This design was run with modified .lib files in place of the original ASAP7 PDK's. Gate delays, capacitances and power were changed (see the excerpt below), so these are not the results of the original ASAP7. The PDK's .lef, .gds and wire RC files are unchanged.

**config.mk**
```make
export PLATFORM = asap7
export DESIGN_NAME = syn_vga_drvr_lb_ctrl
export DESIGN_NICKNAME = d
export VERILOG_FILES = /design/src/rtl/syn_vga_drvr_lb_ctrl.sv
export SDC_FILE = /design/constraint.sdc
export NUM_CORES = 1
export LEC_CHECK = 0
export ABC_CLOCK_PERIOD_IN_PS = 260
export BUFFER_PORTS_ARGS = -buffer_cell BUFx3_ASAP7_75t_R
export CELL_PAD_IN_SITES_DETAIL_PLACEMENT = 0
export CELL_PAD_IN_SITES_GLOBAL_PLACEMENT = 1
export CORE_ASPECT_RATIO = 1.25
export CORE_UTILIZATION = 31
export CORNER = TC
export DETAILED_ROUTE_END_ITERATION = 10
export PLACE_DENSITY_LB_ADDON = 0.1
export SLEW_MARGIN = 0
export SYNTH_ARGS = -nofsm -noshare
export SYNTH_HDL_FRONTEND = slang
export SYNTH_SLANG_ARGS = --single-unit
export TC_NLDM_LIB_FILES = /design/modified/asap7sc7p5t_AO_RVT_TT_nldm_211120.lib /design/modified/asap7sc7p5t_INVBUF_RVT_TT_nldm_220122.lib /design/modified/asap7sc7p5t_OA_RVT_TT_nldm_211120.lib /design/modified/asap7sc7p5t_SIMPLE_RVT_TT_nldm_211120.lib /design/modified/asap7sc7p5t_SEQ_RVT_TT_nldm_220123.lib
```
**constraint.sdc**
```tcl
# times in ps, capacitances in fF
create_clock -name clk_ir -period 260 [get_ports clk_ir]
set_input_delay 52 -clock clk_ir [delete_from_list [all_inputs] [get_ports clk_ir]]
set_output_delay 52 -clock clk_ir [all_outputs]
set_load 2 [all_outputs]
```
**src/rtl/syn_vga_drvr_lb_ctrl.sv**
```systemverilog
// Purpose : local-bus control/status for the VGA driver: enable FSM, sticky
//           line-buffer error status, saturating error counters, error irq.
// Latency : register access acked one cycle after the strobe; vga_drvr_en_o
//           and err_irq_o follow the causing write or event by one cycle.
// Backpr. : none; every strobe is acked unconditionally, no stall path.
// Ports   : clk_ir/rst_ih clock and sync reset; lb_* local-bus strobes, address,
//           write data, acks and read data; bffr_* line-buffer level flags;
//           vga_drvr_en_o driver enable; err_irq_o unmasked sticky error OR.
module syn_vga_drvr_lb_ctrl #(
  parameter int LB_DATA_W = 32,
  parameter int LB_ADDR_W = 8,
  parameter int CNT_W     = 16
) (
  input  logic                 clk_ir,
  input  logic                 rst_ih,
  input  logic                 lb_wr_en_i,
  input  logic                 lb_rd_en_i,
  input  logic [LB_ADDR_W-1:0] lb_addr_i,
  input  logic [LB_DATA_W-1:0] lb_wr_data_i,
  output logic                 lb_wr_valid_o,
  output logic                 lb_rd_valid_o,
  output logic [LB_DATA_W-1:0] lb_rd_data_o,
  input  logic                 bffr_overflow_i,
  input  logic                 bffr_underflow_i,
  output logic                 vga_drvr_en_o,
  output logic                 err_irq_o
);

  typedef enum logic [1:0] {
    ST_DIS  = 2'd0,
    ST_RUN  = 2'd1,
    ST_HALT = 2'd2
  } state_t;

  state_t               r_state;
  logic                 r_drvr_en;
  logic [3:0]           r_ctrl;       // [0] en_req [1] auto_halt [2] mask_ovf [3] mask_unf
  logic                 r_ovf_st;
  logic                 r_unf_st;
  logic [CNT_W-1:0]     r_ovf_cnt;
  logic [CNT_W-1:0]     r_unf_cnt;
  logic                 r_ovf_prev;
  logic                 r_unf_prev;
  logic                 r_wr_vld;
  logic                 r_rd_vld;
  logic [LB_DATA_W-1:0] r_rd_data;
  logic                 r_irq;

  logic [2:0]           w_addr;
  logic                 w_wr_ctrl, w_wr_stat, w_wr_ovfc, w_wr_unfc;
  logic                 w_ovf_ev, w_unf_ev, w_any_ev;
  logic [3:0]           w_ctrl_nxt;
  logic                 w_ovf_st_nxt, w_unf_st_nxt;
  logic [CNT_W-1:0]     w_ovf_cnt_nxt, w_unf_cnt_nxt;
  logic [LB_DATA_W-1:0] w_rd_mux;
  logic                 w_unused_bits;

  // Only the low three address bits decode; upper address and data bits are don't-care.
  assign w_addr        = lb_addr_i[2:0];
  assign w_unused_bits = ^{lb_addr_i[LB_ADDR_W-1:3], lb_wr_data_i[LB_DATA_W-1:4]};

  assign w_wr_ctrl = lb_wr_en_i && (w_addr == 3'd0);
  assign w_wr_stat = lb_wr_en_i && (w_addr == 3'd1);
  assign w_wr_ovfc = lb_wr_en_i && (w_addr == 3'd2);
  assign w_wr_unfc = lb_wr_en_i && (w_addr == 3'd3);

  assign w_ovf_ev = bffr_overflow_i  & ~r_ovf_prev;
  assign w_unf_ev = bffr_underflow_i & ~r_unf_prev;
  assign w_any_ev = w_ovf_ev | w_unf_ev;

  assign w_ctrl_nxt = w_wr_ctrl ? lb_wr_data_i[3:0] : r_ctrl;

  // An event in the same cycle as a W1C write keeps the sticky bit set.
  assign w_ovf_st_nxt = w_ovf_ev | (r_ovf_st & ~(w_wr_stat & lb_wr_data_i[0]));
  assign w_unf_st_nxt = w_unf_ev | (r_unf_st & ~(w_wr_stat & lb_wr_data_i[1]));

  // Clear first, then count: an event coinciding with a clear-write lands at 1.
  always_comb begin
    w_ovf_cnt_nxt = r_ovf_cnt;
    if (w_wr_ovfc) w_ovf_cnt_nxt = '0;
    if (w_ovf_ev && (w_ovf_cnt_nxt != {CNT_W{1'b1}})) w_ovf_cnt_nxt = w_ovf_cnt_nxt + CNT_W'(1);
  end

  always_comb begin
    w_unf_cnt_nxt = r_unf_cnt;
    if (w_wr_unfc) w_unf_cnt_nxt = '0;
    if (w_unf_ev && (w_unf_cnt_nxt != {CNT_W{1'b1}})) w_unf_cnt_nxt = w_unf_cnt_nxt + CNT_W'(1);
  end

  // Read mux sees current (pre-write) register contents.
  always_comb begin
    w_rd_mux = '0;
    case (w_addr)
      3'd0:    w_rd_mux[3:0]       = r_ctrl;
      3'd1:    w_rd_mux[3:0]       = {r_state, r_unf_st, r_ovf_st};
      3'd2:    w_rd_mux[CNT_W-1:0] = r_ovf_cnt;
      3'd3:    w_rd_mux[CNT_W-1:0] = r_unf_cnt;
      default: w_rd_mux            = '0;
    endcase
  end

  always_ff @(posedge clk_ir) begin
    if (rst_ih) begin
      r_ctrl     <= '0;
      r_ovf_st   <= 1'b0;
      r_unf_st   <= 1'b0;
      r_ovf_cnt  <= '0;
      r_unf_cnt  <= '0;
      r_ovf_prev <= 1'b0;
      r_unf_prev <= 1'b0;
      r_wr_vld   <= 1'b0;
      r_rd_vld   <= 1'b0;
      r_rd_data  <= '0;
      r_irq      <= 1'b0;
    end else begin
      r_ctrl     <= w_ctrl_nxt;
      r_ovf_st   <= w_ovf_st_nxt;
      r_unf_st   <= w_unf_st_nxt;
      r_ovf_cnt  <= w_ovf_cnt_nxt;
      r_unf_cnt  <= w_unf_cnt_nxt;
      r_ovf_prev <= bffr_overflow_i;
      r_unf_prev <= bffr_underflow_i;
      r_wr_vld   <= lb_wr_en_i;
      r_rd_vld   <= lb_rd_en_i;
      r_rd_data  <= lb_rd_en_i ? w_rd_mux : '0;
      r_irq      <= (w_ovf_st_nxt & ~w_ctrl_nxt[2]) | (w_unf_st_nxt & ~w_ctrl_nxt[3]);
    end
  end

  // Driver FSM acts on the post-write CTRL value so the enable moves one
  // cycle after the CTRL write. HALT is left only by dropping en_req.
  always_ff @(posedge clk_ir) begin
    if (rst_ih) begin
      r_state   <= ST_DIS;
      r_drvr_en <= 1'b0;
    end else begin
      case (r_state)
        ST_DIS: begin
          if (w_ctrl_nxt[0]) begin
            r_state   <= ST_RUN;
            r_drvr_en <= 1'b1;
          end
        end
        ST_RUN: begin
          if (!w_ctrl_nxt[0]) begin
            r_state   <= ST_DIS;
            r_drvr_en <= 1'b0;
          end else if (w_ctrl_nxt[1] && w_any_ev) begin
            r_state   <= ST_HALT;
            r_drvr_en <= 1'b0;
          end
        end
        ST_HALT: begin
          r_drvr_en <= 1'b0;
          if (!w_ctrl_nxt[0]) r_state <= ST_DIS;
        end
        default: begin
          r_state   <= ST_DIS;
          r_drvr_en <= 1'b0;
        end
      endcase
    end
  end

  assign lb_wr_valid_o = r_wr_vld;
  assign lb_rd_valid_o = r_rd_vld;
  assign lb_rd_data_o  = r_rd_data;
  assign vga_drvr_en_o = r_drvr_en;
  assign err_irq_o     = r_irq;

endmodule

```
**asap7_excerpts/config.mk**
```make
# Some lines of asap7/config.mk
# A value set with ?= is a default, which the design's own settings replace.
export DONT_USE_CELLS          = *x1p*_ASAP7* *xp*_ASAP7*
export DONT_USE_CELLS          += SDF* ICG*
export MIN_ROUTING_LAYER       ?= M2
export MIN_CLK_ROUTING_LAYER   ?= M4
export MAX_ROUTING_LAYER       ?= M7
```
**asap7_excerpts/tech.lef**
```lef
# Some lines of asap7/lef/asap7_tech_1x_201209.lef
LAYER M1
  TYPE ROUTING ;
  DIRECTION VERTICAL ;
  PITCH 0.036 ;
  WIDTH 0.018 ;
END M1
LAYER M2
  TYPE ROUTING ;
  DIRECTION HORIZONTAL ;
  WIDTH 0.018 ;
  PITCH 0.045 0.036 ;
END M2
LAYER M3
  TYPE ROUTING ;
  DIRECTION VERTICAL ;
  PITCH 0.036 ;
  WIDTH 0.018 ;
END M3
LAYER M4
  TYPE ROUTING ;
  DIRECTION HORIZONTAL ;
  PITCH 0.048 ;
  WIDTH 0.024 ;
END M4
LAYER M5
  TYPE ROUTING ;
  DIRECTION VERTICAL ;
  PITCH 0.048 ;
  WIDTH 0.024 ;
END M5
LAYER M6
  TYPE ROUTING ;
  DIRECTION HORIZONTAL ;
  PITCH 0.064 ;
  WIDTH 0.032 ;
END M6
LAYER M7
  TYPE ROUTING ;
  DIRECTION VERTICAL ;
  PITCH 0.064 ;
  WIDTH 0.032 ;
  TYPE ROUTING ;
  DIRECTION VERTICAL ;
END M7
# Some lines of asap7/lef/asap7sc7p5t_28_R_1x_220121a.lef
SITE asap7sc7p5t
  CLASS CORE ;
  SIZE 0.054 BY 0.270 ;
END asap7sc7p5t
```
**asap7_excerpts/setRC.tcl**
```tcl
# Some lines of asap7/setRC.tcl
# kohm/um and fF/um, for estimates until the routed wires are extracted.
set_layer_rc -layer M2 -resistance 4.62311E-02 -capacitance 1.84542E-01
set_layer_rc -layer M3 -resistance 3.63251E-02 -capacitance 1.53955E-01
set_layer_rc -layer M4 -resistance 2.03083E-02 -capacitance 1.89434E-01
set_layer_rc -layer M5 -resistance 1.93005E-02 -capacitance 1.71593E-01
set_layer_rc -layer M6 -resistance 1.18619E-02 -capacitance 1.76146E-01
set_layer_rc -layer M7 -resistance 1.25311E-02 -capacitance 1.47030E-01
set_wire_rc -signal -resistance 3.23151E-02 -capacitance 1.73323E-01
set_wire_rc -clock -resistance 5.13971E-02 -capacitance 1.44549E-01
```
**asap7_excerpts/modified/cells.lib**
```liberty
/* modified .lib: these are not the original PDK's values */
/* Excerpt of the modified library that the flow read. It holds, for a selection of cell families,
   the type with the most instances after synthesis of run 1. It also covers part of the worst setup
   path after synthesis of run 1. Delay tables are given for some arcs of that path, cut to the rows
   and columns near its slews and loads. The other tables are samples, cut to their first index
   points. Units and nominal conditions, the same in each file, are given once. Everything else is
   left out. */
/* /design/modified/asap7sc7p5t_AO_RVT_TT_nldm_211120.lib (modified) */
library (asap7sc7p5t_AO_RVT_TT_nldm_211120) {
  delay_model : table_lookup;
  capacitive_load_unit (1,ff);
  leakage_power_unit : "1pW";
  time_unit : "1ps";
  voltage_unit : "1V";
  nom_voltage : 0.7;
  lu_table_template (delay_template_7x7_x1) {
    variable_1 : input_net_transition;
    variable_2 : total_output_net_capacitance;
  }
  cell (AO21x1_ASAP7_75t_R) {
    area : 0.08748;
    leakage_power () {
      value : 55.8132;
    }
    pin (Y) {
      direction : output;
      function : "(A1 * A2) + (B)";
      max_capacitance : 46.08;
      timing () {
        related_pin : "A2";
        timing_sense : positive_unate;
        timing_type : combinational;
        cell_rise (delay_template_7x7_x1) {
          index_1 ("5, 10, 20");
          index_2 ("1.44, 2.88");
          values ( \
            "12.6662, 16.4479", \
            "13.623, 17.4072", \
            "15.4386, 19.2391" \
          );
        }
      }
    }
    pin (A1) {
      direction : input;
      capacitance : 0.478181;
    }
    pin (A2) {
      direction : input;
      capacitance : 0.490217;
    }
    pin (B) {
      direction : input;
      capacitance : 0.490834;
    }
  }
}
/* /design/modified/asap7sc7p5t_INVBUF_RVT_TT_nldm_220122.lib (modified) */
library (asap7sc7p5t_INVBUF_RVT_TT_nldm_211120) {
  lu_table_template (delay_template_7x7_x1) {
    variable_1 : input_net_transition;
    variable_2 : total_output_net_capacitance;
  }
  cell (BUFx2_ASAP7_75t_R) {
    area : 0.0729;
    leakage_power () {
      value : 111.869;
    }
    pin (Y) {
      direction : output;
      function : "A";
      max_capacitance : 92.16;
    }
    pin (A) {
      direction : input;
      capacitance : 0.544965;
    }
  }
  cell (BUFx3_ASAP7_75t_R) {
    area : 0.08748;
    pin (Y) {
      direction : output;
      function : "A";
      max_capacitance : 92.16;
      timing () {
        related_pin : "A";
        timing_sense : positive_unate;
        timing_type : combinational;
        cell_rise (delay_template_7x7_x1) {
          index_1 ("5, 10");
          index_2 ("1.44, 2.88, 5.76");
          values ( \
            "11.962, 13.8395, 17.1322", \
            "13.3442, 15.2124, 18.503" \
          );
        }
        cell_fall (delay_template_7x7_x1) {
          index_1 ("5, 10, 20");
          index_2 ("2.88, 5.76");
          values ( \
            "14.716, 17.6478", \
            "16.0418, 18.9724", \
            "18.9044, 21.8188" \
          );
        }
      }
    }
    pin (A) {
      direction : input;
      capacitance : 0.642182;
    }
  }
  cell (INVx1_ASAP7_75t_R) {
    area : 0.04374;
    leakage_power () {
      value : 47.0661;
    }
    pin (Y) {
      direction : output;
      function : "!A";
      max_capacitance : 46.08;
      timing () {
        related_pin : "A";
        timing_sense : negative_unate;
        timing_type : combinational;
        cell_rise (delay_template_7x7_x1) {
          index_1 ("5, 10, 20");
          index_2 ("0.72, 1.44, 2.88");
          values ( \
            "4.00615, 5.70792, 9.03379", \
            "5.04563, 6.73722, 10.0415", \
            "6.72406, 8.85579, 12.2755" \
          );
        }
      }
    }
    pin (A) {
      direction : input;
      capacitance : 0.483544;
    }
  }
}
/* /design/modified/asap7sc7p5t_OA_RVT_TT_nldm_211120.lib (modified) */
library (asap7sc7p5t_OA_RVT_TT_nldm_211120) {
  lu_table_template (delay_template_7x7_x1) {
    variable_1 : input_net_transition;
    variable_2 : total_output_net_capacitance;
  }
  power_lut_template (power_template_7x7_x1) {
    variable_1 : input_transition_time;
    variable_2 : total_output_net_capacitance;
  }
  cell (OAI22x1_ASAP7_75t_R) {
    area : 0.1458;
    leakage_power () {
      value : 131.958;
    }
    pin (Y) {
      direction : output;
      function : "(!A1 * !A2) + (!B1 * !B2)";
      max_capacitance : 46.08;
      timing () {
        related_pin : "A1";
        timing_sense : negative_unate;
        timing_type : combinational;
        cell_rise (delay_template_7x7_x1) {
          index_1 ("5, 10, 20");
          index_2 ("0.72, 1.44, 2.88");
          values ( \
            "5.7815, 7.43658, 10.6682", \
            "6.47898, 8.13898, 11.397", \
            "7.75746, 9.56911, 12.8453" \
          );
        }
      }
      internal_power () {
        related_pin : "B2";
        when : "(!A1 * A2 * !B1)";
        rise_power (power_template_7x7_x1) {
          index_1 ("5, 10, 20");
          index_2 ("0.72, 1.44");
          values ( \
            "0.336934, 0.33767", \
            "0.331601, 0.331729", \
            "0.327107, 0.328883" \
          );
        }
      }
    }
    pin (A1) {
      direction : input;
      capacitance : 0.856216;
    }
    pin (A2) {
      direction : input;
      capacitance : 0.96656;
    }
    pin (B1) {
      direction : input;
      capacitance : 0.782998;
    }
    pin (B2) {
      direction : input;
      capacitance : 0.897432;
    }
  }
}
/* /design/modified/asap7sc7p5t_SIMPLE_RVT_TT_nldm_211120.lib (modified) */
library (asap7sc7p5t_SIMPLE_RVT_TT_nldm_211120) {
  lu_table_template (delay_template_7x7_x1) {
    variable_1 : input_net_transition;
    variable_2 : total_output_net_capacitance;
  }
  power_lut_template (power_template_7x7_x1) {
    variable_1 : input_transition_time;
    variable_2 : total_output_net_capacitance;
  }
  cell (AND2x2_ASAP7_75t_R) {
    area : 0.08748;
    leakage_power () {
      value : 119.829;
    }
    pin (Y) {
      direction : output;
      function : "(A * B)";
      max_capacitance : 92.16;
      timing () {
        related_pin : "A";
        timing_sense : positive_unate;
        timing_type : combinational;
        cell_rise (delay_template_7x7_x1) {
          index_1 ("5, 10, 20");
          index_2 ("1.44, 2.88, 5.76");
          values ( \
            "12.1654, 14.4087, 18.3062", \
            "12.9237, 15.1602, 19.0727", \
            "14.369, 16.6017, 20.5042" \
          );
        }
      }
      internal_power () {
        related_pin : "B";
        rise_power (power_template_7x7_x1) {
          index_1 ("5, 10, 20");
          index_2 ("1.44, 2.88");
          values ( \
            "0.10856, 0.113475", \
            "0.106463, 0.111324", \
            "0.102686, 0.105507" \
          );
        }
      }
    }
    pin (A) {
      direction : input;
      capacitance : 0.517159;
    }
    pin (B) {
      direction : input;
      capacitance : 0.563165;
    }
  }
  cell (NAND2x1_ASAP7_75t_R) {
    area : 0.08748;
    leakage_power () {
      value : 82.112;
    }
    pin (Y) {
      direction : output;
      function : "(!A) + (!B)";
      max_capacitance : 46.08;
      timing () {
        related_pin : "A";
        timing_sense : negative_unate;
        timing_type : combinational;
        cell_rise (delay_template_7x7_x1) {
          index_1 ("5, 10, 20");
          index_2 ("0.72, 1.44, 2.88");
          values ( \
            "7.57528, 9.73915, 13.9596", \
            "8.82752, 11.0624, 15.2688", \
            "11.498, 13.6908, 17.9493" \
          );
        }
      }
    }
    pin (A) {
      direction : input;
      capacitance : 0.762441;
    }
    pin (B) {
      direction : input;
      capacitance : 0.762555;
    }
  }
  cell (NOR2x1_ASAP7_75t_R) {
    area : 0.08748;
    leakage_power () {
      value : 60.7265;
    }
    pin (Y) {
      direction : output;
      function : "(!A * !B)";
      max_capacitance : 46.08;
      timing () {
        related_pin : "B";
        timing_sense : negative_unate;
        timing_type : combinational;
        cell_fall (delay_template_7x7_x1) {
          index_1 ("10, 20");
          index_2 ("0.72, 1.44, 2.88");
          values ( \
            "5.0741, 6.46335, 9.20909", \
            "6.54198, 8.3071, 11.1255" \
          );
        }
      }
    }
    pin (A) {
      direction : input;
      capacitance : 0.741006;
    }
    pin (B) {
      direction : input;
      capacitance : 0.752713;
    }
  }
  cell (OR3x1_ASAP7_75t_R) {
    area : 0.08748;
    leakage_power () {
      value : 71.1263;
    }
    pin (Y) {
      direction : output;
      function : "(A) + (B) + (C)";
      max_capacitance : 46.08;
    }
    pin (A) {
      direction : input;
      capacitance : 0.449547;
    }
    pin (B) {
      direction : input;
      capacitance : 0.420327;
    }
    pin (C) {
      direction : input;
      capacitance : 0.420544;
    }
  }
  cell (OR4x2_ASAP7_75t_R) {
    area : 0.11664;
    pin (Y) {
      direction : output;
      function : "(A) + (B) + (C) + (D)";
      max_capacitance : 92.16;
      timing () {
        related_pin : "C";
        timing_sense : positive_unate;
        timing_type : combinational;
        cell_fall (delay_template_7x7_x1) {
          index_1 ("10, 20");
          index_2 ("1.44, 2.88, 5.76");
          values ( \
            "31.6338, 34.8867, 39.9898", \
            "33.0144, 36.2579, 41.3785" \
          );
        }
      }
    }
    pin (A) {
      direction : input;
      capacitance : 0.451632;
    }
    pin (B) {
      direction : input;
      capacitance : 0.419199;
    }
    pin (C) {
      direction : input;
      capacitance : 0.416726;
    }
    pin (D) {
      direction : input;
      capacitance : 0.429961;
    }
  }
  cell (TIELOx1_ASAP7_75t_R) {
    area : 0.04374;
    leakage_power () {
      value : 1.04302;
    }
    pin (L) {
      direction : output;
      function : "0";
    }
  }
  cell (XOR2x2_ASAP7_75t_R) {
    area : 0.16038;
    leakage_power () {
      value : 167.506;
    }
    pin (Y) {
      direction : output;
      function : "(A * !B) + (!A * B)";
      max_capacitance : 92.16;
      timing () {
        related_pin : "A";
        timing_sense : positive_unate;
        timing_type : combinational;
        when : "!B";
        cell_rise (delay_template_7x7_x1) {
          index_1 ("5, 10");
          index_2 ("1.44, 2.88");
          values ( \
            "12.3186, 14.4077", \
            "12.9637, 15.0514" \
          );
        }
      }
    }
    pin (A) {
      direction : input;
      capacitance : 0.755086;
    }
    pin (B) {
      direction : input;
      capacitance : 0.797065;
    }
  }
}
/* /design/modified/asap7sc7p5t_SEQ_RVT_TT_nldm_220123.lib (modified) */
library (asap7sc7p5t_SEQ_RVT_TT_nldm_220123) {
  lu_table_template (delay_template_7x7) {
    variable_1 : input_net_transition;
    variable_2 : total_output_net_capacitance;
  }
  power_lut_template (passive_power_template_7x1) {
    variable_1 : input_transition_time;
  }
  cell (DFFHQNx1_ASAP7_75t_R) {
    area : 0.2916;
    leakage_power () {
      value : 218.25;
    }
    pin (QN) {
      direction : output;
      function : "IQN";
      max_capacitance : 46.08;
      timing () {
        related_pin : "CLK";
        timing_sense : non_unate;
        timing_type : rising_edge;
        cell_rise (delay_template_7x7) {
          index_1 ("5, 10, 20");
          index_2 ("0.72, 1.44");
          values ( \
            "30.4756, 33.643", \
            "31.5973, 34.7683", \
            "33.7152, 36.8871" \
          );
        }
      }
    }
    pin (CLK) {
      direction : input;
      capacitance : 0.408273;
      internal_power () {
        when : "(!D * !QN)";
        fall_power (passive_power_template_7x1) {
          index_1 ("5, 10");
          values ( \
            "0.453331, 0.45062" \
          );
        }
      }
    }
    pin (D) {
      direction : input;
      capacitance : 0.480587;
    }
    ff (IQN,IQNN) {
      clocked_on : "CLK";
      next_state : "!D";
    }
  }
}
```
(results with the modified .lib)
* Yosys cells after proc, flatten, opt, wreduce, memory -nomap -nowiden *
Cells that the tools add are included.

storage, ports and cells
  word-level logic and storage cells = 73
  input bits = 46
  bits in registers = 78

operators by class
  $add $sub $neg = 2
  multiplexer cells = 16
  equal/unequal tests = 10
  bitwise operators = 19
  reductions and logical operators = 12

operators with widths
  kind                     number
  $mux W16                 4
  $add A16 B1 Y16 const B  2
  $ne A16 B16 Y1 const B   2
  $pmux W12 S2             1
  $pmux W4 S4              1
  $and A1 B1 Y1            8
  $mux W2                  4
  $logic_and A1 B1 Y1      7
  $not A1 Y1               7
  $eq A3 B2 Y1 const B     2
  $pmux W2 S3              1
  $mux W4                  1
  $ne A2 B2 Y1 const B     2
  $or A1 B1 Y1             4
  $eq A3 B1 Y1 const B     1
  $logic_not A3 Y1         1
  $mux W1                  3
  $ne A3 B3 Y1 const B     1
  $reduce_and A3 Y1        1
  $eq A2 B1 Y1 const B     1
  $eq A2 B2 Y1 const B     1
  $logic_not A2 Y1         1
  $pmux W1 S2              1
  $reduce_and A2 Y1        1
  $reduce_or A2 Y1         1

* Depth between registers and ports, before layout *
Gate-level depths: netlist of run 1.

  depth after elaboration = 8
  depth in mapped cells = 10
  depth with buffers taken out = 6

* Least setup slack after synthesis of run 1 *
Ideal clock, no wire load.

  kind = input to register
  start = input port lb_addr_i[0]
  end = register r_ovf_cnt[15]
  setup slack = 51.0 ps
  required time = 247.0 ps
  setup time = 13.0 ps
  cell stages on the path = 9
  data arrival time = 196.0 ps
  cells stage by stage = BUFx3 NOR2x1 BUFx3 AO21x1 NOR2x1 AO21x1 BUFx2 OR4x2 AOI21x1

between the ends
  cells in the longest elaborated chain, start to end = 6

RTL lines
  element                                                                  line  text
  start: declaration                                                       18    input logic [LB_ADDR_W-1:0] lb_addr_i,
  $eq A3 B2 Y1 *                                                           64    assign w_wr_ovfc = lb_wr_en_i && (w_addr == 3'd2);
  $logic_and A1 B1 Y1 *                                                    64
  $mux W16 *                                                               80    if (w_wr_ovfc) w_ovf_cnt_nxt = '0;
  parallel branches: the longest is 2 deep, another holds $add A16 B1 Y16  n/a
  $mux W16 *                                                               81    if (w_ovf_ev && (w_ovf_cnt_nxt != {CNT_W{1'b1}})) w_ovf_cnt_nxt = w_ovf_cnt_nxt + CNT_W'(1);
  end signal: assignment                                                   119   r_ovf_cnt <= w_ovf_cnt_nxt;
  end: declaration                                                         40    logic [CNT_W-1:0] r_ovf_cnt;

Every way passes the cells marked *.
A chain may end at the register's enable or synchronous reset.

* Final worst setup path of run 1 *
  start = register r_ovf_cnt[3]
  end = register r_ovf_cnt[13]

between the ends
  cells in the longest elaborated chain, start to end = 4

RTL lines
  element                                                                  line
  $mux W16 *                                                               80
  parallel branches: the longest is 2 deep, another holds $add A16 B1 Y16  n/a
  $mux W16 *                                                               81

Marked as above.

* The excerpt's cells in the synthesized netlist of run 1 *
cells by type
  library cell      number  area of all instances (µm²)
  DFFHQNx1          62      18.079
  INVx1             39      1.706
  BUFx2             35      2.552
  AND2x2            31      2.712
  OR3x1             21      1.837
  NOR2x1            20      1.750
  OAI22x1           19      2.770
  AO21x1            18      1.575
  NAND2x1           11      0.962
  XOR2x2            6       0.962
  BUFx3             2       0.175
  OR4x2             1       0.117
  TIELOx1           1       0.044
  other types (17)  94      10.833
  total             360     46.073

* Worst setup path after synthesis of run 1, arc by arc *
Ideal clock, no wire load.

launch
  kind = input to register
  input arrival = 52.0 ps

arcs
  library cell  arc    edge in and out  input slew (ps)  fanout  load (fF)  cell delay (ps)
  BUFx3         A->Y   fall->fall       0.0              9       5.29       15.8
  NOR2x1        A->Y   fall->rise       12.9             2       1.13       7.5
  BUFx3         A->Y   rise->rise       8.3              10      5.48       17.7
  AO21x1        A2->Y  rise->rise       15.8             3       1.88       15.8
  NOR2x1        B->Y   rise->fall       13.0             4       2.08       8.2
  AO21x1        A1->Y  fall->fall       12.2             4       2.08       17.2
  BUFx2         A->Y   fall->fall       11.8             10      6.25       23.3
  OR4x2         C->Y   fall->fall       19.7             1       0.83       31.6
  AOI21x1       A2->Y  fall->rise       10.2             1       0.48       6.8

end of the path
  data arrival time = 196.0 ps
  required time = 247.0 ps
  setup slack = 51.0 ps

(results with the modified .lib)
==> metrics.md, run 1 <==
| Metric | Value |
|---|---|
| Final setup vio count | `0` |
| Clock tree buffer depth | `2` |
| Final instance area | `51.6 sq um` |
| Period utilization | `81.1%` |
| Detailed Route Iter0 Violations | `69` |
| Post-route setup TNS | `0 ps` |
| LEAKAGE | `0.0365 uW` |
| Max-slew violation count | `0` |
| Core Region | `147 sq um` |
| Initial core utilization | `31.4%` |
| Max-Cap Viols | `0` |
| Commonest non-fill, non-tap cell in the layout | `DFFHQNx1` |
| Placed cell area | `49.9 sq um` |
| DRC | `0` |
| Synth Flop Type | `DFFHQNx1` |
| RSZ-0062 raised after global routing | `false` |
| Row count | `50` |
| WL per Instance | `1.91 um` |
| Worst r2r dst | `r_ovf_cnt[13]` |
| GR Util All Layers | `5.85%` |
| Routability congestion estimate | `0.498` |
| CP Depth | `6` |
| Flops & latches, synth | `62` |
| H-Tree Depth | `3` |
| Min Tclk post-route | `211 ps` |
| VDD IR max | `0.00243 V` |
| Synth Cell Area | `46.1 sq um` |
| FF-to-FF path depth | `6` |
| Post-Synthesis Cells | `360` |
| Global-route wire length before repair | `1.47 mm` |
| Setup bufs post-CTS | `0` |
| Most frequent cells in the layout | `DFFHQNx1 (62), INVx1 (41), BUFx3 (34)` |
| DP HPWL | `690 um` |
| Mean Syn Cell Area | `0.128 sq um` |
| Largest net degree at the start of global routing | `18` |
| Worst Path Required | `299 ps` |
| Cell taking the most area after synthesis | `DFFHQNx1` |
| Leading post-synthesis cells by cell area | `DFFHQNx1 (39%), OAI22x1 (6.0%), AND2x2 (5.9%)` |
| R2R Path Start | `r_ovf_cnt[3]` |
| Crit path from | `r_ovf_cnt[3]` |
| Cts-stage hold buffer count | `0` |
| CTS root buffer | `BUFx4` |
| Chip width | `12.9 um` |
| Post-synthesis sequential area ratio | `39.2%` |
| Yosys warnings | `1` |
| Die Area | `202 sq um` |
| Port-buffer cells | `32` |
| Hold Vio Cnt, Final | `0` |
| CP Launch Type | `flop` |
| Ys async rst share | `0%` |
| Fmax | `4.74 GHz` |
| Worst min path class | `input port to flop` |
| Delay-heaviest family, CP | `simple AND/OR/NAND/NOR gates` |
| Slew at the pin closest to its max-slew limit | `123 ps` |
| CP Capture Point | `r_ovf_cnt[13]` |
| Cell variety after synth | `30` |
| Worst Setup Path Type | `flop to flop` |
| CP endpoint kind | `flop` |
| Slew Limit Headroom | `61.4%` |
| Vias/cell | `6.28` |
| Layout Area Growth over Synthesis | `11.9%` |
| CP max stage cell | `DFFHQNx1` |
| Synth top area share | `39.2%` |
| Skew final | `3.69 ps` |
| Final #Nets | `429` |
| Share of post-route cells with drive strength above 1 | `30.4%` |
| Crit path cell chain | `OR3x1 > OR4x1 > OR3x1 > OR3x1 > OR5x1 > AOI21x1` |
| Status | `finished clean` |
| Largest stage delay on the critical path | `47 ps` |
| R2r setup slk | `49 ps` |
| Num CTS Buffers | `9` |
| Clk pin slew, worst setup/hold paths | `16 ps` |
| Crit path DAT | `250 ps` |
| CTS resizes | `0` |
| DRT Pass-1 Iters | `2` |
| Antenna diode count | `0` |
| Critical path buffer and inverter count | `0` |
| Power Dens Cells | `8590 nW/um^2` |
| CTS Sinks | `62` |
| Final ANT Viol Nets | `0` |
| Vias in the first global route | `2,902` |
| Crit path max fanout | `7` |
| # IOs | `82` |
| Vias | `3,063` |
| CTS tree | `done` |
| Most Frequent Cell on Critical Path | `OR3x1` |
| Gr ovfl total | `0` |
| Die Y-Extent | `15.6 um` |
| Latest clock arrival within the worst-skew pair | `47 ps` |
| Total Routed Length | `931 um` |
## routing by layer
| metal | wire length, um | up-vias | GRT usage, % |
|---|---|---|---|
| M7 | 0 | - | 0 |
| M5 | 41 | 0 | 2.35 |
| M3 | 454 | 112 | 11.4 |
| M1 | - | 1247 | - |
| M2 | 392 | 1662 | 12.9 |
| M6 | 0 | 0 | 0 |
| M4 | 42 | 42 | 1.97 |
## worst min-delay path by stage
stage	end	start	cells after the start	slack (ps)
6_report	r_ovf_prev	bffr_overflow_i	2	18
5_1_grt	r_ovf_prev	bffr_overflow_i	2	14
4_1_cts	r_ovf_prev	bffr_overflow_i	2	17
3_5_place_dp	r_ctrl[1]	r_ctrl[1]	1	36
3_3_place_gp	r_ctrl[1]	r_ctrl[1]	1	36
2_1_floorplan	r_ctrl[1]	r_ctrl[1]	1	35
## final cells by class
type	instances	area, sq um
inverters	39	1.71
flip-flops and latches	62	18.1
tie cells	16	0.700
repair buffers	34	2.97
clock buffers	12	1.41
well taps	100	2.92
clock inverters	4	0.262
multi-input cells	221	23.5
fillers	755	95.0
## logic make-up (layout without fill, tap and decap cells)
family	after synthesis	in the layout	share of synthesized area [%]
and+or+nand+nor	127	127	25.7
other	1	16	0.0949
buffers and inverters	76	89	9.62
AOI/OAI and AO/OA	86	86	22.6
DFF	62	62	39.2
xor gates and xnor gates	8	8	2.78
## sequential cells by signal, indices dropped and copies added (netlist names), 2 cells and up
register and count:
lb_rd_data_o 16, r_ctrl 4, r_unf_cnt 16, r_state 2
r_ovf_cnt 16
## synth_stat cells, drive strengths merged, types with 3 or more instances
| cell type | count |
|---|---|
| OA211 | 14 |
| AO21 | 18 |
| INV | 39 |
| DFFHQN | 62 |
| OR3 | 21 |
| AOI21 | 6 |
| AOI211 | 5 |
| NOR2 | 20 |
| OAI22 | 19 |
| AND2 | 31 |
| NAND2 | 11 |
| NOR3 | 4 |
| OA21 | 7 |
| AND3 | 13 |
| OR5 | 5 |
| AND4 | 3 |
| OAI21 | 14 |
| BUF | 37 |
| OR2 | 7 |
| XOR2 | 6 |
| OR4 | 12 |
## through the flow
stage / hold slack (ps) / cells / utilization, % / power [uW] / setup slack, ps
global route: 13.6 / 488 / 35.2 / 461 / 43.7
floorplan: 35.1 / 375 / - / 274 / 51.0
detailed placement: 36.3 / 472 / 34.0 / 281 / 34.0
CTS: 16.8 / 488 / 35.2 / 448 / 50.2
finish: 18.2 / 488 / 35.2 / 443 / 49.1
global placement: 36.3 / 472 / 34.0 / 281 / 32.6
## worst reg2reg max path, stage delays in order (launching register included)
cell,delay (ps)
DFFHQNx1,47
OR3x1,28
OR4x1,33
OR3x1,26
OR3x1,28
OR5x1,34
AOI21x1,7
## where the power goes
group	switching, uW	internal (uW)
sequential	3.98	229
clock	94.8	75.3
combinational	26.0	14.5
No activity file was read; power rests on OpenSTA's default activity.
==> run 2, diff against run 1 <==
--- a/config.mk
+++ b/config.mk
@@ -5,7 +5,7 @@
 export SDC_FILE = /design/constraint.sdc
 export NUM_CORES = 1
 export LEC_CHECK = 0
-export ABC_CLOCK_PERIOD_IN_PS = 260
+export ABC_CLOCK_PERIOD_IN_PS = 220
 export BUFFER_PORTS_ARGS = -buffer_cell BUFx3_ASAP7_75t_R
 export CELL_PAD_IN_SITES_DETAIL_PLACEMENT = 0
 export CELL_PAD_IN_SITES_GLOBAL_PLACEMENT = 1
==> constraint.sdc (replaced) <==
# times in ps, capacitances in fF
create_clock -name clk_ir -period 220 [get_ports clk_ir]
set_input_delay 44 -clock clk_ir [delete_from_list [all_inputs] [get_ports clk_ir]]
set_output_delay 44 -clock clk_ir [all_outputs]
set_load 2 [all_outputs]
(results with the modified .lib)
==> run 2 against run 1 <==
Compared with the run above: flip-flop and latch count stayed put; sequential power increased by 17%; hold slack got worse by 8.3 ps; combinational power is 37% higher; global-route usage grew 0.35 points; via count is 2.1% higher; clock power increased by 21%; clock skew down 1.1 ps.
==> metrics.md, run 2 (synthesis gave the netlist of run 1 again) <==
| Metric | Value |
|---|---|
| Antenna diode count | `0 (unchanged)` |
| Die Area | `202 sq um (unchanged)` |
| LEAKAGE | `0.0392 uW (was 0.0365 uW)` |
| Port-buffer cells | `32 (unchanged)` |
| Worst Path Required | `258 ps (was 299 ps)` |
| Min Tclk post-route | `201 ps (was 211 ps)` |
| M4 Usage GRT | `2.01% (was 1.97%)` |
| GR Util All Layers | `6.20% (was 5.85%)` |
| M2 usage | `13.4% (was 12.9%)` |
| Pwr Total | `533 uW (was 443 uW)` |
| H-Tree Depth | `3 (unchanged)` |
| FF-to-FF path depth | `6 (unchanged)` |
| Initial core utilization | `31.4% (unchanged)` |
| Largest stage delay on the critical path | `39 ps (was 47 ps)` |
| WHS Path Cells | `2 (unchanged)` |
| # IOs | `82 (unchanged)` |
| Vias in the first global route | `3,004 (was 2,902)` |
| Global route hottest layer | `M2 (unchanged)` |
| WL per Instance | `1.93 um (was 1.91 um)` |
| Vias/cell | `6.18 (was 6.28)` |
| Max-slew violation count | `0 (unchanged)` |
| VDD IR max | `0.00348 V (was 0.00243 V)` |
| Fmax | `4.97 GHz (was 4.74 GHz)` |
| CTS tree | `done (unchanged)` |
| R2r setup slk | `19 ps (was 49 ps)` |
| Setup bufs post-CTS | `0 (unchanged)` |
| Layout Area Growth over Synthesis | `15.7% (was 11.9%)` |
| Chip width | `12.9 um (unchanged)` |
| Final #Nets | `448 (was 429)` |
| DRT Pass-1 Iters | `2 (unchanged)` |
| Final ANT Viol Nets | `0 (unchanged)` |
| Worst min path class | `input port to flop (unchanged)` |
| GRT M3 Usage | `12.3% (was 11.4%)` |
| Period utilization | `91.5% (was 81.1%)` |
| Status | `finished clean (unchanged)` |
| Gr ovfl total | `0 (unchanged)` |
| Post-layout util | `36.4% (was 35.2%)` |
| Total Routed Length | `977 um (was 931 um)` |
| Vias | `3,128 (was 3,063)` |
| CTS root buffer | `BUFx4 (unchanged)` |
| Cts-stage hold buffer count | `0 (unchanged)` |
| Largest net degree at the start of global routing | `18 (unchanged)` |
| Detailed Route Iter0 Violations | `41 (was 69)` |
| Worst Setup Path Type | `flop to flop (unchanged)` |
| Slew at the pin closest to its max-slew limit | `55.2 ps (was 123 ps)` |
| CTS Sinks | `62 (unchanged)` |
| Most frequent cells in the layout | `DFFHQNx1 (62), BUFx3 (52), INVx1 (41) (was DFFHQNx1 (62), INVx1 (41), BUFx3 (34))` |
| DP HPWL | `738 um (was 690 um)` |
| Clock tree buffer depth | `2 (unchanged)` |
| Die Y-Extent | `15.6 um (unchanged)` |
| Row count | `50 (unchanged)` |
| Hold Vio Cnt, Final | `0 (unchanged)` |
| Crit path DAT | `240 ps (was 250 ps)` |
| CP Launch Type | `flop (unchanged)` |
| CTS resizes | `0 (unchanged)` |
| Routability congestion estimate | `0.492 (was 0.498)` |
| CP endpoint kind | `flop (unchanged)` |
| RSZ-0062 raised after global routing | `false (unchanged)` |
| Post-route setup TNS | `0 ps (unchanged)` |
| Commonest non-fill, non-tap cell in the layout | `DFFHQNx1 (unchanged)` |
| Worst Hold Endpoint | `r_ovf_prev (unchanged)` |
| Slew Limit Headroom | `82.7% (was 61.4%)` |
| DRC | `0 (unchanged)` |
| Crit path max fanout | `5 (was 7)` |
| Hold path startpoint | `bffr_overflow_i (unchanged)` |
| Num CTS Buffers | `9 (unchanged)` |
| CP max stage cell | `DFFHQNx1 (unchanged)` |
| Core Region | `147 sq um (unchanged)` |
| Skew final | `2.60 ps (was 3.69 ps)` |
| Worst r2r dst | `r_ovf_cnt[13] (unchanged)` |
| Latest clock arrival within the worst-skew pair | `47 ps (about the same)` |
| Power Dens Cells | `10,000 nW/um^2 (was 8590 nW/um^2)` |
| Clk pin slew, worst setup/hold paths | `15 ps (was 16 ps)` |
| Delay-heaviest family, CP | `simple AND/OR/NAND/NOR gates (unchanged)` |
| Max-Cap Viols | `0 (unchanged)` |
| Most Frequent Cell on Critical Path | `OR3x1 (unchanged)` |
| Global-route wire length before repair | `1.53 mm (was 1.47 mm)` |
| Final setup vio count | `0 (unchanged)` |
| Crit path cell chain | `OR3x1 > OR4x1 > OR3x1 > OR3x1 > OR5x1 > AOI21x1 (unchanged)` |
| Critical path buffer and inverter count | `0 (unchanged)` |
| Share of post-route cells with drive strength above 1 | `33.5% (was 30.4%)` |
| R2R Path Start | `r_ovf_cnt[5] (was r_ovf_cnt[3])` |
-- run 2: cell types whose count changed in the layout (fill, tap and decap cells not counted) --
cell   before  now
INVx4       2    0
BUFx8       2    4
BUFx3      34   52
-- run 2: worst reg2reg max path: stages (launching register included) --
cell	delay [ps]
DFFHQNx1	39
OR3x1	26
OR4x1	34
OR3x1	25
OR3x1	28
OR5x1	34
AOI21x1	7
-- run 2: power breakdown --
| group | switching [uW] | internal, uW |
|---|---|---|
| logic | 34.5 | 21.0 |
| clock network | 107 | 98.0 |
| registers | 2.53 | 270 |
| total | 144 | 389 |
-- run 2: metrics by stage --
stage / instance area (sq um) / setup WS, ps / instances / hold WS, ps
4_1_cts: 53.3 / 20.0 / 506 / 7.91
2_1_floorplan: 46.7 / 19.0 / 375 / 35.1
5_1_grt: 53.3 / 15.7 / 506 / 5.43
3_5_place_dp: 51.6 / 18.8 / 491 / 36.4
6_report: 53.3 / 18.7 / 506 / 9.89
3_3_place_gp: 51.6 / 18.3 / 491 / 36.4
-- run 2: area by class of cell --
cell class,instances,area [sq um]
Fill cell,755,93.2
Multi-Input combinational cell,221,23.5
Sequential cell,62,18.1
Timing Repair Buffer,53,4.69
Tap cell,100,2.92
Inverter,39,1.71
Clock buffer,13,1.62
Tie cell,16,0.700
Clock inverter,2,0.0875
-- run 2: worst max path at each step --
stage                      start             to  cells after the start
CTS                 r_ovf_cnt[5]  r_ovf_cnt[13]                      6
global placement    lb_addr_i[1]  r_ovf_cnt[13]                      7
finish              r_ovf_cnt[5]  r_ovf_cnt[13]                      6
global route        r_ovf_cnt[5]  r_ovf_cnt[13]                      6
detailed placement  r_ovf_cnt[5]  r_ovf_cnt[13]                      6
floorplan           lb_addr_i[0]  r_ovf_cnt[15]                      9
-- run 2: layer usage --
layer / part of all wire, % / wire, um / vias up
M5: 4.1 / 40 / 0
M2: 42 / 409 / 1700
M7: 0 / 0 / -
M3: 49 / 480 / 95
M4: 4.7 / 46 / 49
M1: - / - / 1284
M6: 0 / 0 / 0
==> run 3, diff against run 2 <==
--- a/config.mk
+++ b/config.mk
@@ -5,6 +5,7 @@
 export SDC_FILE = /design/constraint.sdc
 export NUM_CORES = 1
 export LEC_CHECK = 0
+export ABC_AREA = 1
 export ABC_CLOCK_PERIOD_IN_PS = 220
 export BUFFER_PORTS_ARGS = -buffer_cell BUFx3_ASAP7_75t_R
 export CELL_PAD_IN_SITES_DETAIL_PLACEMENT = 0
(results with the modified .lib)
==> run 3 against run 2 <==
Compared with the run above: register-to-register slack improved by 37 ps; via count rose by 28%; global-route usage rose by 0.42 points; critical path depth rose by 4; synthesized area rose by 32%; utilization fell by 0.88 points; sequential power rose by 5%; flip-flop and latch count did not move; fmax rose by 23%; die area rose by 27%; highest routed layer unchanged.
==> metrics.md, run 3 <==
| Metric | Value |
|---|---|
| Vias/cell | `5.88 (was 6.18)` |
| CTS resizes | `0 (unchanged)` |
| Initial core utilization | `31.6% (was 31.4%)` |
| Layout Area Growth over Synthesis | `12.3% (was 15.7%)` |
| CP Launch Type | `flop (unchanged)` |
| Detailed Route Iter0 Violations | `65 (was 41)` |
| CTS tree | `done (unchanged)` |
| Worst min path class | `input port to flop (unchanged)` |
| Routability congestion estimate | `0.556 (was 0.492)` |
| Placed cell area | `66.4 sq um (was 51.6 sq um)` |
| DRC | `0 (unchanged)` |
| R2R Path Start | `r_unf_cnt[1] (was r_ovf_cnt[5])` |
| RSZ-0062 raised after global routing | `false (unchanged)` |
| CTS root buffer | `BUFx4 (unchanged)` |
| VDD IR max | `0.00190 V (was 0.00348 V)` |
| Post-route setup TNS | `0 ps (unchanged)` |
| Latest clock arrival within the worst-skew pair | `48 ps (was 47 ps)` |
| Global-route wire length before repair | `2.04 mm (was 1.53 mm)` |
| Hold Vio Cnt, Final | `0 (unchanged)` |
| # IOs | `82 (unchanged)` |
| Clock tree buffer depth | `2 (unchanged)` |
| Antenna diode count | `0 (unchanged)` |
| Power Dens Cells | `9130 nW/um^2 (was 10,000 nW/um^2)` |
| Synth top area share | `29.8% (was 39.2%)` |
| M3 routed WL | `700 um (was 480 um)` |
| WL per Instance | `1.94 um (was 1.93 um)` |
| Largest stage delay on the critical path | `36 ps (was 39 ps)` |
| DRT Pass-1 Iters | `4 (was 2)` |
| FF-to-FF path depth | `10 (was 6)` |
| Gr ovfl total | `0 (unchanged)` |
| CP Depth | `10 (was 6)` |
| Die Y-Extent | `17.6 um (was 15.6 um)` |
| CP Capture Point | `r_unf_cnt[11] (was r_ovf_cnt[13])` |
| Final #Nets | `611 (was 448)` |
| Hold Slack | `4.45 ps (was 9.89 ps)` |
| Crit path max fanout | `7 (was 5)` |
| Crit path cell chain | `INVx1 > AND3x1 > INVx1 > NOR2x1 > NAND2x2 > NOR2x2 > AOI21x1 > BUFx6f > OAI21x1 > NOR2x1 (was OR3x1 > OR4x1 > OR3x1 > OR3x1 > OR5x1 > AOI21x1)` |
| Crit path DAT | `203 ps (was 240 ps)` |
| LEAKAGE | `0.0446 uW (was 0.0392 uW)` |
| Flops & latches, synth | `62 (unchanged)` |
| Vias in the first global route | `3,831 (was 3,004)` |
| Chip width | `14.5 um (was 12.9 um)` |
| Core Region | `192 sq um (was 147 sq um)` |
| Worst Path Required | `260 ps (was 258 ps)` |
| Final ANT Viol Nets | `0 (unchanged)` |
| Slew Limit Headroom | `79.0% (was 82.7%)` |
| Num CTS Buffers | `9 (unchanged)` |
| Cell taking the most area after synthesis | `DFFHQNx1 (unchanged)` |
| Row count | `57 (was 50)` |
| Cell variety after synth | `29 (was 30)` |
| Filler cells | `980 (was 755)` |
| Wire length on M2 | `532 um (was 409 um)` |
| CP max stage cell | `DFFHQNx1 (unchanged)` |
| Skew final | `3.39 ps (was 2.60 ps)` |
| M4 Routed Length | `48 um (was 46 um)` |
| Worst Setup Path Type | `flop to flop (unchanged)` |
| Share of post-route cells with drive strength above 1 | `24.4% (was 33.5%)` |
| Status | `finished clean (unchanged)` |
| Register area | `18.1 sq um (unchanged)` |
| Ys async rst share | `0% (unchanged)` |
| Leading post-synthesis cells by cell area | `DFFHQNx1 (30%), NOR2x1 (14%), OAI21x1 (8.8%) (was DFFHQNx1 (39%), OAI22x1 (6.0%), AND2x2 (5.9%))` |
| Most frequent cells in the layout | `INVx1 (103), NOR2x1 (96), DFFHQNx1 (62) (was DFFHQNx1 (62), BUFx3 (52), INVx1 (41))` |
| Fmax | `6.10 GHz (was 4.97 GHz)` |
| Setup bufs post-CTS | `0 (unchanged)` |
| Mean Syn Cell Area | `0.116 sq um (was 0.128 sq um)` |
| Critical path buffer and inverter count | `3 (was 0)` |
| Largest net degree at the start of global routing | `31 (was 18)` |
| Synth Flop Type | `DFFHQNx1 (unchanged)` |
| Post-layout util | `35.5% (was 36.4%)` |
| CTS Sinks | `62 (unchanged)` |
| Port-buffer cells | `32 (unchanged)` |
| Synth Cell Area | `60.7 sq um (was 46.1 sq um)` |
| CP endpoint kind | `flop (unchanged)` |
| R2r setup slk | `56 ps (was 19 ps)` |
| H-Tree Depth | `3 (unchanged)` |
| Final setup vio count | `0 (unchanged)` |
| Most frequent cell after synthesis | `INVx1 (was DFFHQNx1)` |
| Most common library cells after synthesis | `INVx1 (103), NOR2x1 (96), DFFHQNx1 (62), OAI21x1 (46), NAND2x1 (27) (was DFFHQNx1 (62), INVx1 (39), BUFx2 (35), AND2x2 (31), OR3x1 (21))` |
| Max-slew violation count | `0 (unchanged)` |
| Yosys warnings | `1 (unchanged)` |
| Min Tclk post-route | `164 ps (was 201 ps)` |
| Post-synthesis sequential area ratio | `29.8% (was 39.2%)` |
| Crit path from | `r_unf_cnt[1] (was r_ovf_cnt[5])` |
| Worst r2r dst | `r_unf_cnt[11] (was r_ovf_cnt[13])` |
| Area of the multi-input gates | `35.3 sq um (was 23.5 sq um)` |
| Vias | `4,019 (was 3,128)` |
| Total Routed Length | `1.33 mm (was 977 um)` |
| DP HPWL | `1.04 mm (was 738 um)` |
| Slew at the pin closest to its max-slew limit | `67.3 ps (was 55.2 ps)` |
| Delay-heaviest family, CP | `simple AND/OR/NAND/NOR gates (unchanged)` |
| Cts-stage hold buffer count | `0 (unchanged)` |
| Die Area | `256 sq um (was 202 sq um)` |
| Commonest non-fill, non-tap cell in the layout | `INVx1 (was DFFHQNx1)` |
| Post-Synthesis Cells | `522 (was 360)` |
| Clk pin slew, worst setup/hold paths | `17 ps (was 15 ps)` |
| Final instance area | `68.2 sq um (was 53.3 sq um)` |
| GR Util All Layers | `6.62% (was 6.20%)` |
| Top Metal Used | `M5 (unchanged)` |
| Period utilization | `74.5% (was 91.5%)` |
| Max-Cap Viols | `0 (unchanged)` |
run 3: cell count changes after synthesis, moves of 17 or more:
cell     before  now
NOR2x1       20   96
INVx1        39  103
OAI21x1      14   46
OR3x1        21    0
AOI21x1       6   26
NOR2x2        0   20
AO32x1        0   18
OAI22x1      19    2
run 3: cell families after synthesis:
kind of cell	synth area share (%)
AND/OR/NAND/NOR	34.3
buffers and inverters	12.0
AO/OA/AOI/OAI	20.9
other	0.0721
XOR/XNOR	2.91
flip-flops	29.8
run 3: worst register-to-register path, stage delays in order (launching register included):
cell and delay, ps:
DFFHQNx1 36, INVx1 10, AND3x1 12, INVx1 6, NOR2x1 10, NAND2x2 16
NOR2x2 8, AOI21x1 23, BUFx6f 22, OAI21x1 7, NOR2x1 6
run 3: worst min path at each step:
| stage | start | end | slack (ps) | cells after the start |
|---|---|---|---|---|
| 5_1_grt | bffr_overflow_i | r_ovf_prev | 1 | 3 |
| 3_3_place_gp | r_ctrl[1] | r_ctrl[1] | 40 | 2 |
| 6_report | bffr_underflow_i | r_unf_prev | 4 | 3 |
| 4_1_cts | bffr_underflow_i | r_unf_prev | 3 | 3 |
| 3_5_place_dp | r_ctrl[1] | r_ctrl[1] | 40 | 2 |
| 2_1_floorplan | r_unf_cnt[3] | r_unf_cnt[3] | 38 | 3 |
run 3: per-layer routing:
metal	GRT usage [%]	vias to the layer above
M7	0	-
M6	0	0
M5	2.44	0
M4	1.19	41
M3	14.2	128
M2	14.2	2170
M1	-	1680
run 3: layout make-up:
| cell class | instances | share of cell area, % |
|---|---|---|
| Sequential cell | 62 | 26.5 |
| Multi-Input combinational cell | 322 | 51.7 |
| Tap cell | 114 | 4.88 |
| Clock inverter | 4 | 0.513 |
| Inverter | 106 | 6.91 |
| Clock buffer | 12 | 2.03 |
| Tie cell | 16 | 1.03 |
| Timing Repair Buffer | 48 | 6.42 |
run 3: through the flow:
| step | total power, uW | cells | setup slack [ps] |
|---|---|---|---|
| finish | 622 | 684 | 56.2 |
| global route | 648 | 684 | 48.4 |
| CTS | 631 | 684 | 55.7 |
| detailed placement | 419 | 668 | 18.1 |
| global placement | 418 | 668 | 18.5 |
| floorplan | 398 | 537 | 56.5 |
run 3: power breakdown:
| group | switching (uW) | leakage, uW | internal (uW) |
|---|---|---|---|
| sequential | 10.2 | 0.0131 | 277 |
| combinational | 74.1 | 0.0297 | 48.2 |
| clock | 124 | 0.00179 | 89.2 |
| total | 208 | 0.0446 | 414 |
